===== src/rtl/puf_pkg.sv =====
// rtl/puf_pkg.sv - shared types, default LFSR taps and challenge-advance function for the PUF challenge driver
//
// Contents:
//   puf_state_e  - FSM state encoding used by puf_challenge_driver
//   TAPS_128     - default feedback mask for x^128 + x^126 + x^101 + x^99 + 1
//   lfsr_next    - one Fibonacci shift-left step for any width up to 128 bits
package puf_pkg;

    typedef enum logic [2:0] {
        ST_IDLE   = 3'd0,
        ST_CLEAR  = 3'd1,
        ST_LAUNCH = 3'd2,
        ST_SETTLE = 3'd3,
        ST_SAMPLE = 3'd4,
        ST_DONE   = 3'd5
    } puf_state_e;

    // Polynomial term x^k maps to tap bit k-1 because the feedback bit enters at bit 0
    // and the register shifts towards the MSB.
    localparam logic [127:0] TAPS_128 = (128'd1 << 127) | (128'd1 << 125)
                                      | (128'd1 << 100) | (128'd1 << 98);

    // Narrower challenges are zero-extended on entry; the result is masked back
    // to 'width' bits so the caller can simply truncate it.
    function automatic logic [127:0] lfsr_next(input logic [127:0] challenge,
                                               input logic [127:0] taps,
                                               input int unsigned  width);
        logic [127:0] mask;
        mask = (width >= 128) ? '1 : ((128'd1 << width) - 128'd1);
        return {challenge[126:0], ^(challenge & taps)} & mask;
    endfunction

endpackage


===== src/rtl/puf_lfsr.sv =====
// rtl/puf_lfsr.sv - challenge register: seed load with zero guard and LFSR advance
//
// Ports:
//   clk, reset  - clock, synchronous active-high reset (challenge returns to SEED)
//   load, seed  - load a new seed; a zero seed is replaced by 1 so the LFSR cannot lock up
//   advance     - step the LFSR once
//   challenge   - current challenge value
module puf_lfsr
    import puf_pkg::*;
#(
    parameter int           N    = 128,
    parameter logic [N-1:0] TAPS = TAPS_128[N-1:0],
    parameter logic [N-1:0] SEED = N'(1)
) (
    input  logic         clk,
    input  logic         reset,
    input  logic         load,
    input  logic [N-1:0] seed,
    input  logic         advance,
    output logic [N-1:0] challenge
);

    always_ff @(posedge clk) begin
        if (reset) begin
            challenge <= SEED;
        end else if (load) begin
            challenge <= (seed == '0) ? N'(1) : seed;
        end else if (advance) begin
            challenge <= N'(lfsr_next(128'(challenge), 128'(TAPS), N));
        end
    end

endmodule


===== src/rtl/puf_challenge_driver.sv =====
// rtl/puf_challenge_driver.sv - arbiter-PUF initiator: challenge sequencing, launch/sample timing, response packing
//
// Optional feature macro: PUF_MAJORITY_VOTE_EN (each challenge evaluated three times,
// majority bit packed). Default build evaluates each challenge once.
//
// Ports:
//   clk, reset             - clock, synchronous active-high reset
//   start                  - request one response word (IDLE only)
//   seed_load, seed        - load challenge seed (IDLE only, wins over start)
//   puf_sel                - challenge onto the arbiter chain select bus
//   puf_in                 - launch edge into the chain
//   puf_reset              - clears the arbiter output latch
//   puf_out                - arbiter response bit
//   resp_data, resp_valid,
//   resp_ready             - packed response word handshake, first sample at MSB
//   busy                   - high whenever not IDLE
module puf_challenge_driver
    import puf_pkg::*;
#(
    parameter int           N             = 128,
    parameter int           RESP_BITS     = 32,
    parameter int           SETTLE_CYCLES = 8,
    parameter logic [N-1:0] TAPS          = TAPS_128[N-1:0],
    parameter logic [N-1:0] SEED          = N'(1)
) (
    input  logic                 clk,
    input  logic                 reset,
    input  logic                 start,
    input  logic                 seed_load,
    input  logic [N-1:0]         seed,
    output logic [N-1:0]         puf_sel,
    output logic                 puf_in,
    output logic                 puf_reset,
    input  logic                 puf_out,
    output logic [RESP_BITS-1:0] resp_data,
    output logic                 resp_valid,
    input  logic                 resp_ready,
    output logic                 busy
);

    localparam logic [2:0] S_IDLE   = ST_IDLE;
    localparam logic [2:0] S_CLEAR  = ST_CLEAR;
    localparam logic [2:0] S_LAUNCH = ST_LAUNCH;
    localparam logic [2:0] S_SETTLE = ST_SETTLE;
    localparam logic [2:0] S_SAMPLE = ST_SAMPLE;
    localparam logic [2:0] S_DONE   = ST_DONE;

    localparam int BW = (RESP_BITS > 1) ? $clog2(RESP_BITS) : 1;
    localparam int SW = (SETTLE_CYCLES > 1) ? $clog2(SETTLE_CYCLES) : 1;

    localparam logic [BW-1:0] LAST_BIT    = BW'(RESP_BITS - 1);
    localparam logic [SW-1:0] SETTLE_LOAD = SW'(SETTLE_CYCLES - 1);

    logic [2:0]    state;
    logic [BW-1:0] bit_cnt;
    logic [SW-1:0] settle_cnt;
    logic          bit_done;    // this SAMPLE finishes a response bit
    logic          sample_bit;  // bit shifted into resp_data when bit_done

    // Challenge only moves on the edge that leaves a bit-completing SAMPLE, so
    // puf_sel is stable for every evaluation of the same challenge.
    puf_lfsr #(
        .N    (N),
        .TAPS (TAPS),
        .SEED (SEED)
    ) u_lfsr (
        .clk       (clk),
        .reset     (reset),
        .load      ((state == S_IDLE) && seed_load),
        .seed      (seed),
        .advance   ((state == S_SAMPLE) && bit_done),
        .challenge (puf_sel)
    );

`ifdef PUF_MAJORITY_VOTE_EN
    logic [1:0] eval_cnt;
    logic [1:0] ones_cnt;
    logic [1:0] ones_sum;

    // At most two ones are held before the third sample, so the sum fits in 2 bits
    // and ones>=2 reduces to its MSB.
    assign ones_sum   = ones_cnt + {1'b0, puf_out};
    assign bit_done   = (eval_cnt == 2'd2);
    assign sample_bit = ones_sum[1];

    always_ff @(posedge clk) begin
        if (reset) begin
            eval_cnt <= '0;
            ones_cnt <= '0;
        end else if (state == S_SAMPLE) begin
            if (bit_done) begin
                eval_cnt <= '0;
                ones_cnt <= '0;
            end else begin
                eval_cnt <= eval_cnt + 2'd1;
                ones_cnt <= ones_sum;
            end
        end
    end
`else
    assign bit_done   = 1'b1;
    assign sample_bit = puf_out;
`endif

    always_ff @(posedge clk) begin
        if (reset) begin
            state      <= S_IDLE;
            bit_cnt    <= '0;
            settle_cnt <= '0;
            resp_data  <= '0;
        end else begin
            case (state)
                S_IDLE: begin
                    if (!seed_load && start) begin
                        state   <= S_CLEAR;
                        bit_cnt <= '0;
                    end
                end
                S_CLEAR: begin
                    state <= S_LAUNCH;
                end
                S_LAUNCH: begin
                    settle_cnt <= SETTLE_LOAD;
                    state      <= S_SETTLE;
                end
                S_SETTLE: begin
                    if (settle_cnt == '0) begin
                        state <= S_SAMPLE;
                    end else begin
                        settle_cnt <= settle_cnt - 1'b1;
                    end
                end
                S_SAMPLE: begin
                    if (bit_done) begin
                        resp_data <= RESP_BITS'({resp_data, sample_bit});
                        if (bit_cnt == LAST_BIT) begin
                            state <= S_DONE;
                        end else begin
                            bit_cnt <= bit_cnt + 1'b1;
                            state   <= S_CLEAR;
                        end
                    end else begin
                        state <= S_CLEAR;
                    end
                end
                S_DONE: begin
                    if (resp_ready) begin
                        state <= S_IDLE;
                    end
                end
                default: begin
                    state <= S_IDLE;
                end
            endcase
        end
    end

    // The latch is held clear whenever no evaluation is in flight; SAMPLE keeps it
    // released so the arbiter decision is still visible when it is captured.
    assign puf_in     = (state == S_LAUNCH) || (state == S_SETTLE);
    assign puf_reset  = (state == S_IDLE) || (state == S_CLEAR) || (state == S_DONE);
    assign resp_valid = (state == S_DONE);
    assign busy       = (state != S_IDLE);

endmodule


===== config.mk =====
export PLATFORM = asap7
export DESIGN_NAME = puf_challenge_driver
export DESIGN_NICKNAME = d
export VERILOG_FILES = /design/src/rtl/puf_pkg.sv /design/src/rtl/puf_lfsr.sv /design/src/rtl/puf_challenge_driver.sv
export SDC_FILE = /design/constraint.sdc
export NUM_CORES = 1
export LEC_CHECK = 0
export CORE_MARGIN = 1
export CORE_UTILIZATION = 59
export CORNER = TC
export CTS_BUF_LIST = BUFx4_ASAP7_75t_R BUFx8_ASAP7_75t_R
export CTS_CLUSTER_DIAMETER = 50
export DETAILED_ROUTE_END_ITERATION = 8
export DONT_BUFFER_PORTS = 1
export PLACE_DENSITY = 0.8
export SLEW_MARGIN = 30
export SYNTH_ARGS = -nofsm -noshare
export SYNTH_HDL_FRONTEND = slang
export SYNTH_SLANG_ARGS = --single-unit

===== constraint.sdc =====
# times in ps, capacitances in fF
create_clock -name clk -period 233 [get_ports clk]
set_input_delay 23.3 -clock clk [delete_from_list [all_inputs] [get_ports clk]]
set_output_delay 23.3 -clock clk [all_outputs]
set_load 2 [all_outputs]

==> results.json, run 1 <==
{
  "status": "finished with violations",
  "violations": "negative setup slack",
  "period_share_pct": 113,
  "syn_nets": 1103,
  "p_total_mw": 2.79,
  "yosysTopAreaCell": "DFFHQNx1",
  "p_leak_nw": 169,
  "synth_seq_cells": 171,
  "first_pass_iters": 4,
  "drt_iter0_drc": 323,
  "gr-usage-m2_pct": 31.1,
  "wl_per_cell_microns": 2.76,
  "worstPathArrival_ps": 331,
  "dieArea_sq_um": 264,
  "floorplan.initialDensity_pct": 60.1,
  "yosysTopAreaCellShare_pct": 41.6,
  "p_per_area_nw_per_um2": 17200,
  "cts_tree": "built",
  "rsz0062_at_grt": "yes",
  "dp_cells": 1025,
  "critical_path_required_ps": 300,
  "place_area_sq_um": 121,
  "syn_to_final_growth_pct": 35.0,
  "fmax_ghz": 3.78,
  "worst_slack_ps": -31.3,
  "stdcell_area_sq_um": 162,
  "worstMarginPinSlew_ps": 161,
  "ant_nets": 0,
  "critPathMaxStageDelay_ps": 65,
  "layoutNonFillerInstCount": 1383,
  "rows": 52,
  "core_area_sq_um": 199,
  "slowest_stage": "DFFHQNx1",
  "fin_util_pct": 81.1,
  "clock-skew-final_ps": 7.33,
  "fp.dieH_microns": 16.3,
  "synth_cell_type_count": 27,
  "via_per_inst": 8.18,
  "dp_slack_ps": -16.7,
  "grt_max_degree": 129,
  "grt_pass1_vias": 9793,
  "hp-class": "input port to register",
  "clk_pin_slew_worst_paths_ps": 26,
  "drv_slew": 0,
  "ys_seq_area_share_pct": 41.6,
  "yosysWarnings": 1,
  "vias": 11300,
  "wl_microns": 3820,
  "nNetsFinal": 1400,
  "endpoint_kind": "register",
  "synthTopCellsByArea": "DFFHQNx1, AO32x1, OA21x2, AND2x2, INVx1",
  "cts-root-buf": "BUFx4",
  "grt_use_m3_pct": 32.0,
  "clock-sinks": 171,
  "clk_path_buf_depth": 2,
  "hpwl_microns": 2020,
  "die_x_microns": 16.3,
  "crit_type": "register to register",
  "cp_max_fo": 15,
  "maxCapViolations": 0,
  "routabilityCongestion": 0.567,
  "port_buffers": 0,
  "critPathLaunchType": "register",
  "setup_violations": 136,
  "crit_chain": "BUFx3 -> BUFx6f -> NOR2x2 -> BUFx12f -> BUFx12f -> AO32x1 -> OA21x2",
  "syn_inst": 969,
  "whs_ps": 3.05,
  "synth.avg_cell_area_sq_um": 0.124,
  "route.detailed.drc": 0,
  "synth_area_sq_um": 120,
  "track_usage_pct": 15.5,
  "finalCriticalPeriod_ps": 264,
  "grt_pass1_wl_microns": 5260,
  "hold_violations": 0,
  "drive_above_1_share_pct": 55.7,
  "pin_count": 298,
  "globalRoutem4Util_pct": 6.99,
  "crit_path_frequent_cell": "BUFx12f",
  "slew_headroom_pct": 49.6,
  "cts_max_level": 4,
  "busiest_layer": "M3",
  "fin_setup_tns_ps": -3189,
  "cts_buffers": 17,
  "num-fill-cells": 707,
  "gr-total-overflow": 0,
  "ir_drop_v": 0.00723,
  "n_antenna_cell": 0,
  "clk_latency_ps": 82
}
==> final timing paths <==
check	from	end	slack [ps]	depth (start not counted)
setup / recovery	state[2]$_SDFFE_PP0P_	u_lfsr.challenge[85]$_SDFFE_PP0P_	-31	7
hold / removal	seed[74]	u_lfsr.challenge[74]$_SDFFE_PP0P_	3	4
setup reg to reg	state[2]$_SDFFE_PP0P_	u_lfsr.challenge[85]$_SDFFE_PP0P_	-31	7
hold reg to reg	bit_cnt[4]$_SDFFE_PP0P_	bit_cnt[4]$_SDFFE_PP0P_	71	2
==> Yosys cell counts, drive strengths merged <==
cell,count
AOI21,4
AND2,130
OAI21,2
XOR2,2
OR2,1
OA211,34
OA21,134
AO21,2
NAND2,5
OR5,17
AOI211,1
OR4,24
NOR2,9
INV,171
XNOR2,3
BUF,87
OA22,1
OR3,36
AO221,1
NOR3,1
AND3,5
AO32,127
DFFHQN,171
AOI221,1
==> cell type report <==
cell class | count | area, sq um | share of cell area (%)
Inverter | 171 | 7.58 | 4.69
Tap cell | 104 | 3.03 | 1.87
Multi-Input combinational cell | 540 | 59.3 | 36.6
Clock buffer | 17 | 2.90 | 1.79
Timing Repair Buffer | 365 | 35.8 | 22.1
Clock inverter | 15 | 3.40 | 2.10
Sequential cell | 171 | 49.9 | 30.8
==> logic make-up after synthesis <==
group	Yosys count	synth area share, %
xor gates and xnor gates	5	0.669
and+or+nand+nor	228	17.6
DFF	171	41.6
buffers and inverters	258	11.8
AOI/OAI and AO/OA	307	28.4
==> critical path: cells and delay by family, from the launching register on <==
kind,cells,cell delay (ps)
buffers and inverters,4,102
DFF,1,65
AOI/OAI and AO/OA,2,50
and+or+nand+nor,1,23
==> report_power, final <==
group          switching (mW)  internal (mW)  leakage, nW
sequential             0.0310           1.01         38.1
clock                   0.411          0.295         6.65
combinational           0.498          0.543          124
==> cell usage in the layout (no fill, tap or decap), types with 3 or more instances in the layout <==
cell type / synthesis / final
AND3x1: 5 / 3
BUFx3: 4 / 26
XNOR2x2: 3 / 3
OR5x1: 17 / 17
OR3x1: 36 / 36
BUFx2: 80 / 281
NOR2x1: 9 / 8
OR4x1: 24 / 24
NAND2x1: 4 / 3
AOI21x1: 4 / 4
CKINVDCx6p67: 0 / 3
AO32x1: 127 / 127
BUFx16f: 0 / 3
OA21x2: 134 / 134
OA211x2: 34 / 34
AND2x4: 0 / 52
DFFHQNx1: 171 / 171
INVx8: 0 / 3
INVx1: 171 / 167
BUFx12f: 0 / 28
BUFx6f: 3 / 19
BUFx8: 0 / 19
AND2x2: 130 / 78
==> flip-flops by register name, summed over array words and instances, names as in the netlist <==
| signal | cells |
|---|---|
| u_lfsr.challenge | 128 |
| state | 3 |
| settle_cnt | 3 |
| resp_data | 32 |
| bit_cnt | 5 |
==> routing by layer <==
metal  vias up  wire, microns  part of all wire, %
M7           -              0                    0
M6           0              0                    0
M5           0            248                  6.5
M4         258            643                   17
M3        1309           1880                   49
M2        5757           1050                   27
M1        3995              -                    -
==> timing repair <==
item / in CTS / in global routing
setup buffers: 21 / 6
gates cloned: 13 / 7
hold endpoints to repair: 146 / 63
hold buffers: 219 / 63
pin swaps: 5 / 48
endpoints found under the setup margin: 136 / 145
Note: power is estimated with default switching activity, not from simulation.
==> inputs of run 2 (changes only) <==
- MAX_ROUTING_LAYER: default -> M5
==> results.json, run 2 (same netlist as run 1, synthesis figures left out) <==
{
  "drv_slew": 0,
  "hp-class": "input port to register",
  "violations": "negative hold slack, negative setup slack",
  "ant_nets": 0,
  "timing.reg2reg.setup_slack_ps": -33,
  "cts_buffers": 17,
  "final_cell_mix": "BUFx2, DFFHQNx1, INVx1",
  "clock-sinks": 171,
  "fmax_ghz": 3.76,
  "grt_max_degree": 130,
  "slew_headroom_pct": 13.9,
  "layoutNonFillerInstCount": 1381,
  "worstMarginPinSlew_ps": 275,
  "period_share_pct": 114,
  "setup_violations": 138,
  "whs_ps": -21.9,
  "n_antenna_cell": 0,
  "route.detailed.drc": 0,
  "core_area_sq_um": 199,
  "fp.dieH_microns": 16.3,
  "pin_count": 298,
  "largest_registers": "u_lfsr.challenge x128, resp_data x32, bit_cnt x5",
  "first_pass_iters": 4,
  "worstPathArrival_ps": 331,
  "critical_path_required_ps": 299,
  "largest_register_ffs": 128,
  "nNetsFinal": 1398,
  "cts-root-buf": "BUFx4",
  "grt_pass1_vias": 9293,
  "vias": 11300,
  "wl_microns": 3790,
  "finalCriticalPeriod_ps": 266,
  "dp_cells": 1029,
  "largest-register": "u_lfsr.challenge",
  "clk_pin_slew_worst_paths_ps": 21,
  "cts_tree": "built",
  "rows": 52,
  "critPathLaunchType": "register",
  "dieArea_sq_um": 264,
  "stdcell_area_sq_um": 163,
  "hpwl_microns": 2040,
  "rsz0062_at_grt": "yes",
  "ir_drop_v": 0.00663,
  "drt_iter0_drc": 338,
  "syn_to_final_growth_pct": 36.4,
  "hold_violations": 17,
  "track_usage_pct": 18.4,
  "via_per_inst": 8.18,
  "cp_max_fo": 8,
  "p_leak_nw": 173,
  "endpoint_kind": "register",
  "worst_slack_ps": -32.7,
  "clock-skew-final_ps": 6.23,
  "num-fill-cells": 724,
  "crit_type": "register to register",
  "wl_per_cell_microns": 2.74,
  "place_area_sq_um": 121,
  "status": "finished with violations",
  "grt_pass1_wl_microns": 4840,
  "routabilityCongestion": 0.634,
  "cts_max_level": 4,
  "die_x_microns": 16.3,
  "fin_setup_tns_ps": -3402,
  "clk_path_buf_depth": 2,
  "drive_above_1_share_pct": 55.8,
  "final_common_cell": "BUFx2",
  "gr-total-overflow": 0,
  "dp_slack_ps": -16.3,
  "port_buffers": 0,
  "floorplan.initialDensity_pct": 60.1,
  "clk_latency_ps": 81,
  "p_per_area_nw_per_um2": 17300,
  "maxCapViolations": 0
}
==> run 2: cell count changes in the layout (fill, tap and decap cells not counted), sizes merged <==
cell and change:
CKINVDC +2, INV -2, BUF -2
==> run 2: timing repair <==
item	in CTS	in global routing
hold endpoints to repair	162	93
gates resized for setup	34	181
setup endpoints to repair	135	169
setup buffers	15	25
cloned	2	24
hold buffers	182	78
pin swaps	70	29
==> run 2: layer usage <==
metal,vias to the layer above,GRT usage [%],wire length [microns]
M7,-,-,0
M6,0,-,0
M5,0,5.35,253
M4,260,6.95,592
M3,1291,28.0,1850
M2,5748,29.1,1100
M1,3991,-,-
==> run 2: worst max-delay path: stages, from the launching register on <==
cell      delay (ps)
DFFHQNx1          57
BUFx3             25
NAND2x2           22
AO21x2            36
BUFx6f            29
BUFx12f           20
BUFx12f           18
AND2x4            18
OA21x2            20
==> run 2: area by class of cell <==
cell class              count  area, sq um  share of cell area, %
clock buffers              17         2.90                   1.78
clock inverters            15         3.53                   2.16
inverters                 171         7.67                   4.69
multi-input cells         540         60.7                   37.1
flip-flops and latches    171         49.9                   30.5
well taps                 104         3.03                   1.86
repair buffers            363         35.8                   21.9
==> run 2: stage by stage <==
| step | util (%) | power (mW) | hold WS, ps |
|---|---|---|---|
| 4_1_cts | 72.2 | 2.51 | -67.0 |
| 5_1_grt | 82.0 | 2.88 | -29.6 |
| 3_5_place_dp | 60.9 | 1.77 | 21.9 |
| 2_1_floorplan | - | 1.71 | 31.2 |
| 6_report | 82.0 | 2.83 | -21.9 |
| 3_3_place_gp | 60.9 | 1.76 | 21.9 |
==> run 2: worst paths after layout <==
kind,cells past startpoint,start,to
worst max-delay path,8,state[1]$_SDFFE_PP0P_,u_lfsr.challenge[83]$_SDFFE_PP0P_
worst min-delay path,2,seed_load,u_lfsr.challenge[121]$_SDFFE_PP0P_
worst max register to register,8,state[1]$_SDFFE_PP0P_,u_lfsr.challenge[83]$_SDFFE_PP0P_
worst min register to register,2,settle_cnt[1]$_SDFFE_PP0P_,settle_cnt[1]$_SDFFE_PP0P_
==> run 2: power by group <==
part,leakage [nW],switching (mW),internal [mW],total [mW]
registers,38.1,0.0305,1.01,1.04
logic,129,0.515,0.591,1.11
clock network,6.19,0.392,0.286,0.678
==> inputs of run 3 (changes only) <==
==> constraint.sdc (replaced) <==
# times in ps, capacitances in fF
create_clock -name clk -period 233 [get_ports clk]
set_input_delay 58.25 -clock clk [delete_from_list [all_inputs] [get_ports clk]]
set_output_delay 58.25 -clock clk [all_outputs]
set_load 2 [all_outputs]
==> results.json, run 3 (same netlist as run 1, synthesis figures left out) <==
{
  "clk_path_buf_depth": 2,
  "wl_per_cell_microns": 2.89,
  "clk_latency_ps": 79,
  "fin_util_pct": 74.6,
  "pin_count": 298,
  "dp_slack_ps": -30.7,
  "clk_pin_slew_worst_paths_ps": 21,
  "clock_power_share_pct": 24.5,
  "crit_type": "register to output port",
  "gr-usage-m2_pct": 28.9,
  "fp.dieH_microns": 16.3,
  "largest-register": "u_lfsr.challenge",
  "drive_above_1_share_pct": 45.6,
  "routabilityCongestion": 0.623,
  "rsz0062_at_grt": "yes",
  "final_common_cell": "DFFHQNx1",
  "ir_drop_v": 0.00656,
  "nNetsFinal": 1155,
  "cp_max_fo": 4,
  "hold_violations": 0,
  "maxCapViolations": 0,
  "globalRoutem4Util_pct": 7.49,
  "grt_pass1_vias": 8561,
  "clock-sinks": 171,
  "fmax_ghz": 3.57,
  "status": "finished with violations",
  "cts-root-buf": "BUFx4",
  "worstMarginPinSlew_ps": 201,
  "cts_tree": "built",
  "regArea_sq_um": 49.9,
  "largest_registers": "u_lfsr.challenge x128, resp_data x32, bit_cnt x5",
  "vias": 9785,
  "p_leak_nw": 166,
  "route.detailed.drc": 0,
  "wl_microns": 3290,
  "core_area_sq_um": 199,
  "n_antenna_cell": 0,
  "drv_slew": 0,
  "track_usage_pct": 17.7,
  "period_share_pct": 120,
  "critPathLaunchType": "register",
  "clock-skew-final_ps": 5.52,
  "busiest_layer": "M2",
  "rows": 52,
  "crit_chain": "BUFx3 -> BUFx6f -> AND3x4",
  "floorplan.initialDensity_pct": 60.1,
  "syn_to_final_growth_pct": 24.2,
  "slowest_stage": "DFFHQNx1",
  "power.switching_mw": 0.892,
  "num-fill-cells": 837,
  "grt_use_m3_pct": 25.5,
  "largest_register_ffs": 128,
  "die_x_microns": 16.3,
  "p_per_area_nw_per_um2": 18500,
  "power.share.switching_pct": 32.3,
  "grt_pass1_wl_microns": 4650,
  "first_pass_iters": 4,
  "worstPathArrival_ps": 222,
  "gr-total-overflow": 0,
  "pwr-share-comb_pct": 37.8,
  "crit_family": "flip-flops",
  "hp-class": "input port to register",
  "critPathMaxStageDelay_ps": 68,
  "hpwl_microns": 2000,
  "p_seq_share_pct": 37.7,
  "cp_num_buf_inv": 2,
  "slew_headroom_pct": 37.2,
  "setup_violations": 167,
  "drt_iter0_drc": 292,
  "dieArea_sq_um": 264,
  "ant_nets": 0,
  "endpoint_kind": "output port",
  "worst_slack_ps": -47.3,
  "p_int_mw": 1.87,
  "via_per_inst": 8.60,
  "grt_max_degree": 130,
  "critical_path_required_ps": 175,
  "cts_max_level": 4,
  "multi_input_area_sq_um": 63.6,
  "port_buffers": 0,
  "cts_buffers": 17,
  "finalCriticalPeriod_ps": 280,
  "final_cell_mix": "DFFHQNx1, INVx1, OA21x2",
  "violations": "negative setup slack"
}
==> run 3: cell count changes in the layout (fill, tap and decap cells not counted), sizes merged <==
cell | previous run | this run
BUF | 380 | 139
CKINVDC | 9 | 4
INV | 177 | 180
==> run 3: routing by layer <==
metal / routed length, microns / vias up
M2: 1040 / 5037
M7: 0 / -
M4: 543 / 218
M5: 239 / 0
M1: - / 3505
M3: 1470 / 1025
M6: 0 / 0
==> run 3: path summary, 6_finish.rpt <==
| kind | startpoint | end | slack [ps] | cells past startpoint |
|---|---|---|---|---|
| min reg2reg | bit_cnt[4]$_SDFFE_PP0P_ | bit_cnt[4]$_SDFFE_PP0P_ | 69 | 2 |
| min | seed[69] | u_lfsr.challenge[69]$_SDFFE_PP0P_ | 6 | 2 |
| max | state[1]$_SDFFE_PP0P_ | resp_valid | -47 | 3 |
| max reg2reg | state[0]$_SDFFE_PP0P_ | u_lfsr.challenge[7]$_SDFFE_PP0P_ | -41 | 9 |
==> run 3: power by group through the flow <==
stage / registers (mW) / clock network, mW / logic [mW]
6_report: 1.04 / 0.676 / 1.04
5_1_grt: 1.04 / 0.700 / 1.08
4_1_cts: 1.04 / 0.677 / 1.02
3_5_place_dp: 1.08 / 0 / 0.706
3_3_place_gp: 1.08 / 0 / 0.703
2_1_floorplan: 1.07 / 0 / 0.636
==> run 3: what timing repair did <==
action / 4_1_cts / 5_1_grt
setup buffers: 23 / 18
hold buffers: 3 / 9
setup endpoints to repair: 136 / 169
gates resized for setup: 217 / 44
hold endpoints to repair: 8 / 9
cloned: 15 / 12
pin swaps: 20 / 43
==> run 3: stage by stage <==
step           area [sq um]  total power, mW  instances  hold WS [ps]  TNS, ps
6_report                149             2.76       1138          5.96    -4411
3_3_place_gp            122             1.78       1032          56.4     -758
2_1_floorplan           121             1.71        969          54.6     -598
4_1_cts                 144             2.74       1105          1.17    -2476
5_1_grt                 149             2.82       1138         0.825    -5349
3_5_place_dp            122             1.78       1032          56.7    -1157
==> run 3: layout make-up <==
| class | instances | share of cell area (%) |
|---|---|---|
| Clock inverter | 13 | 1.56 |
| Sequential cell | 171 | 33.5 |
| Clock buffer | 19 | 2.14 |
| Inverter | 171 | 5.17 |
| Tap cell | 104 | 2.04 |
| Timing Repair Buffer | 120 | 12.9 |
| Multi-Input combinational cell | 540 | 42.7 |
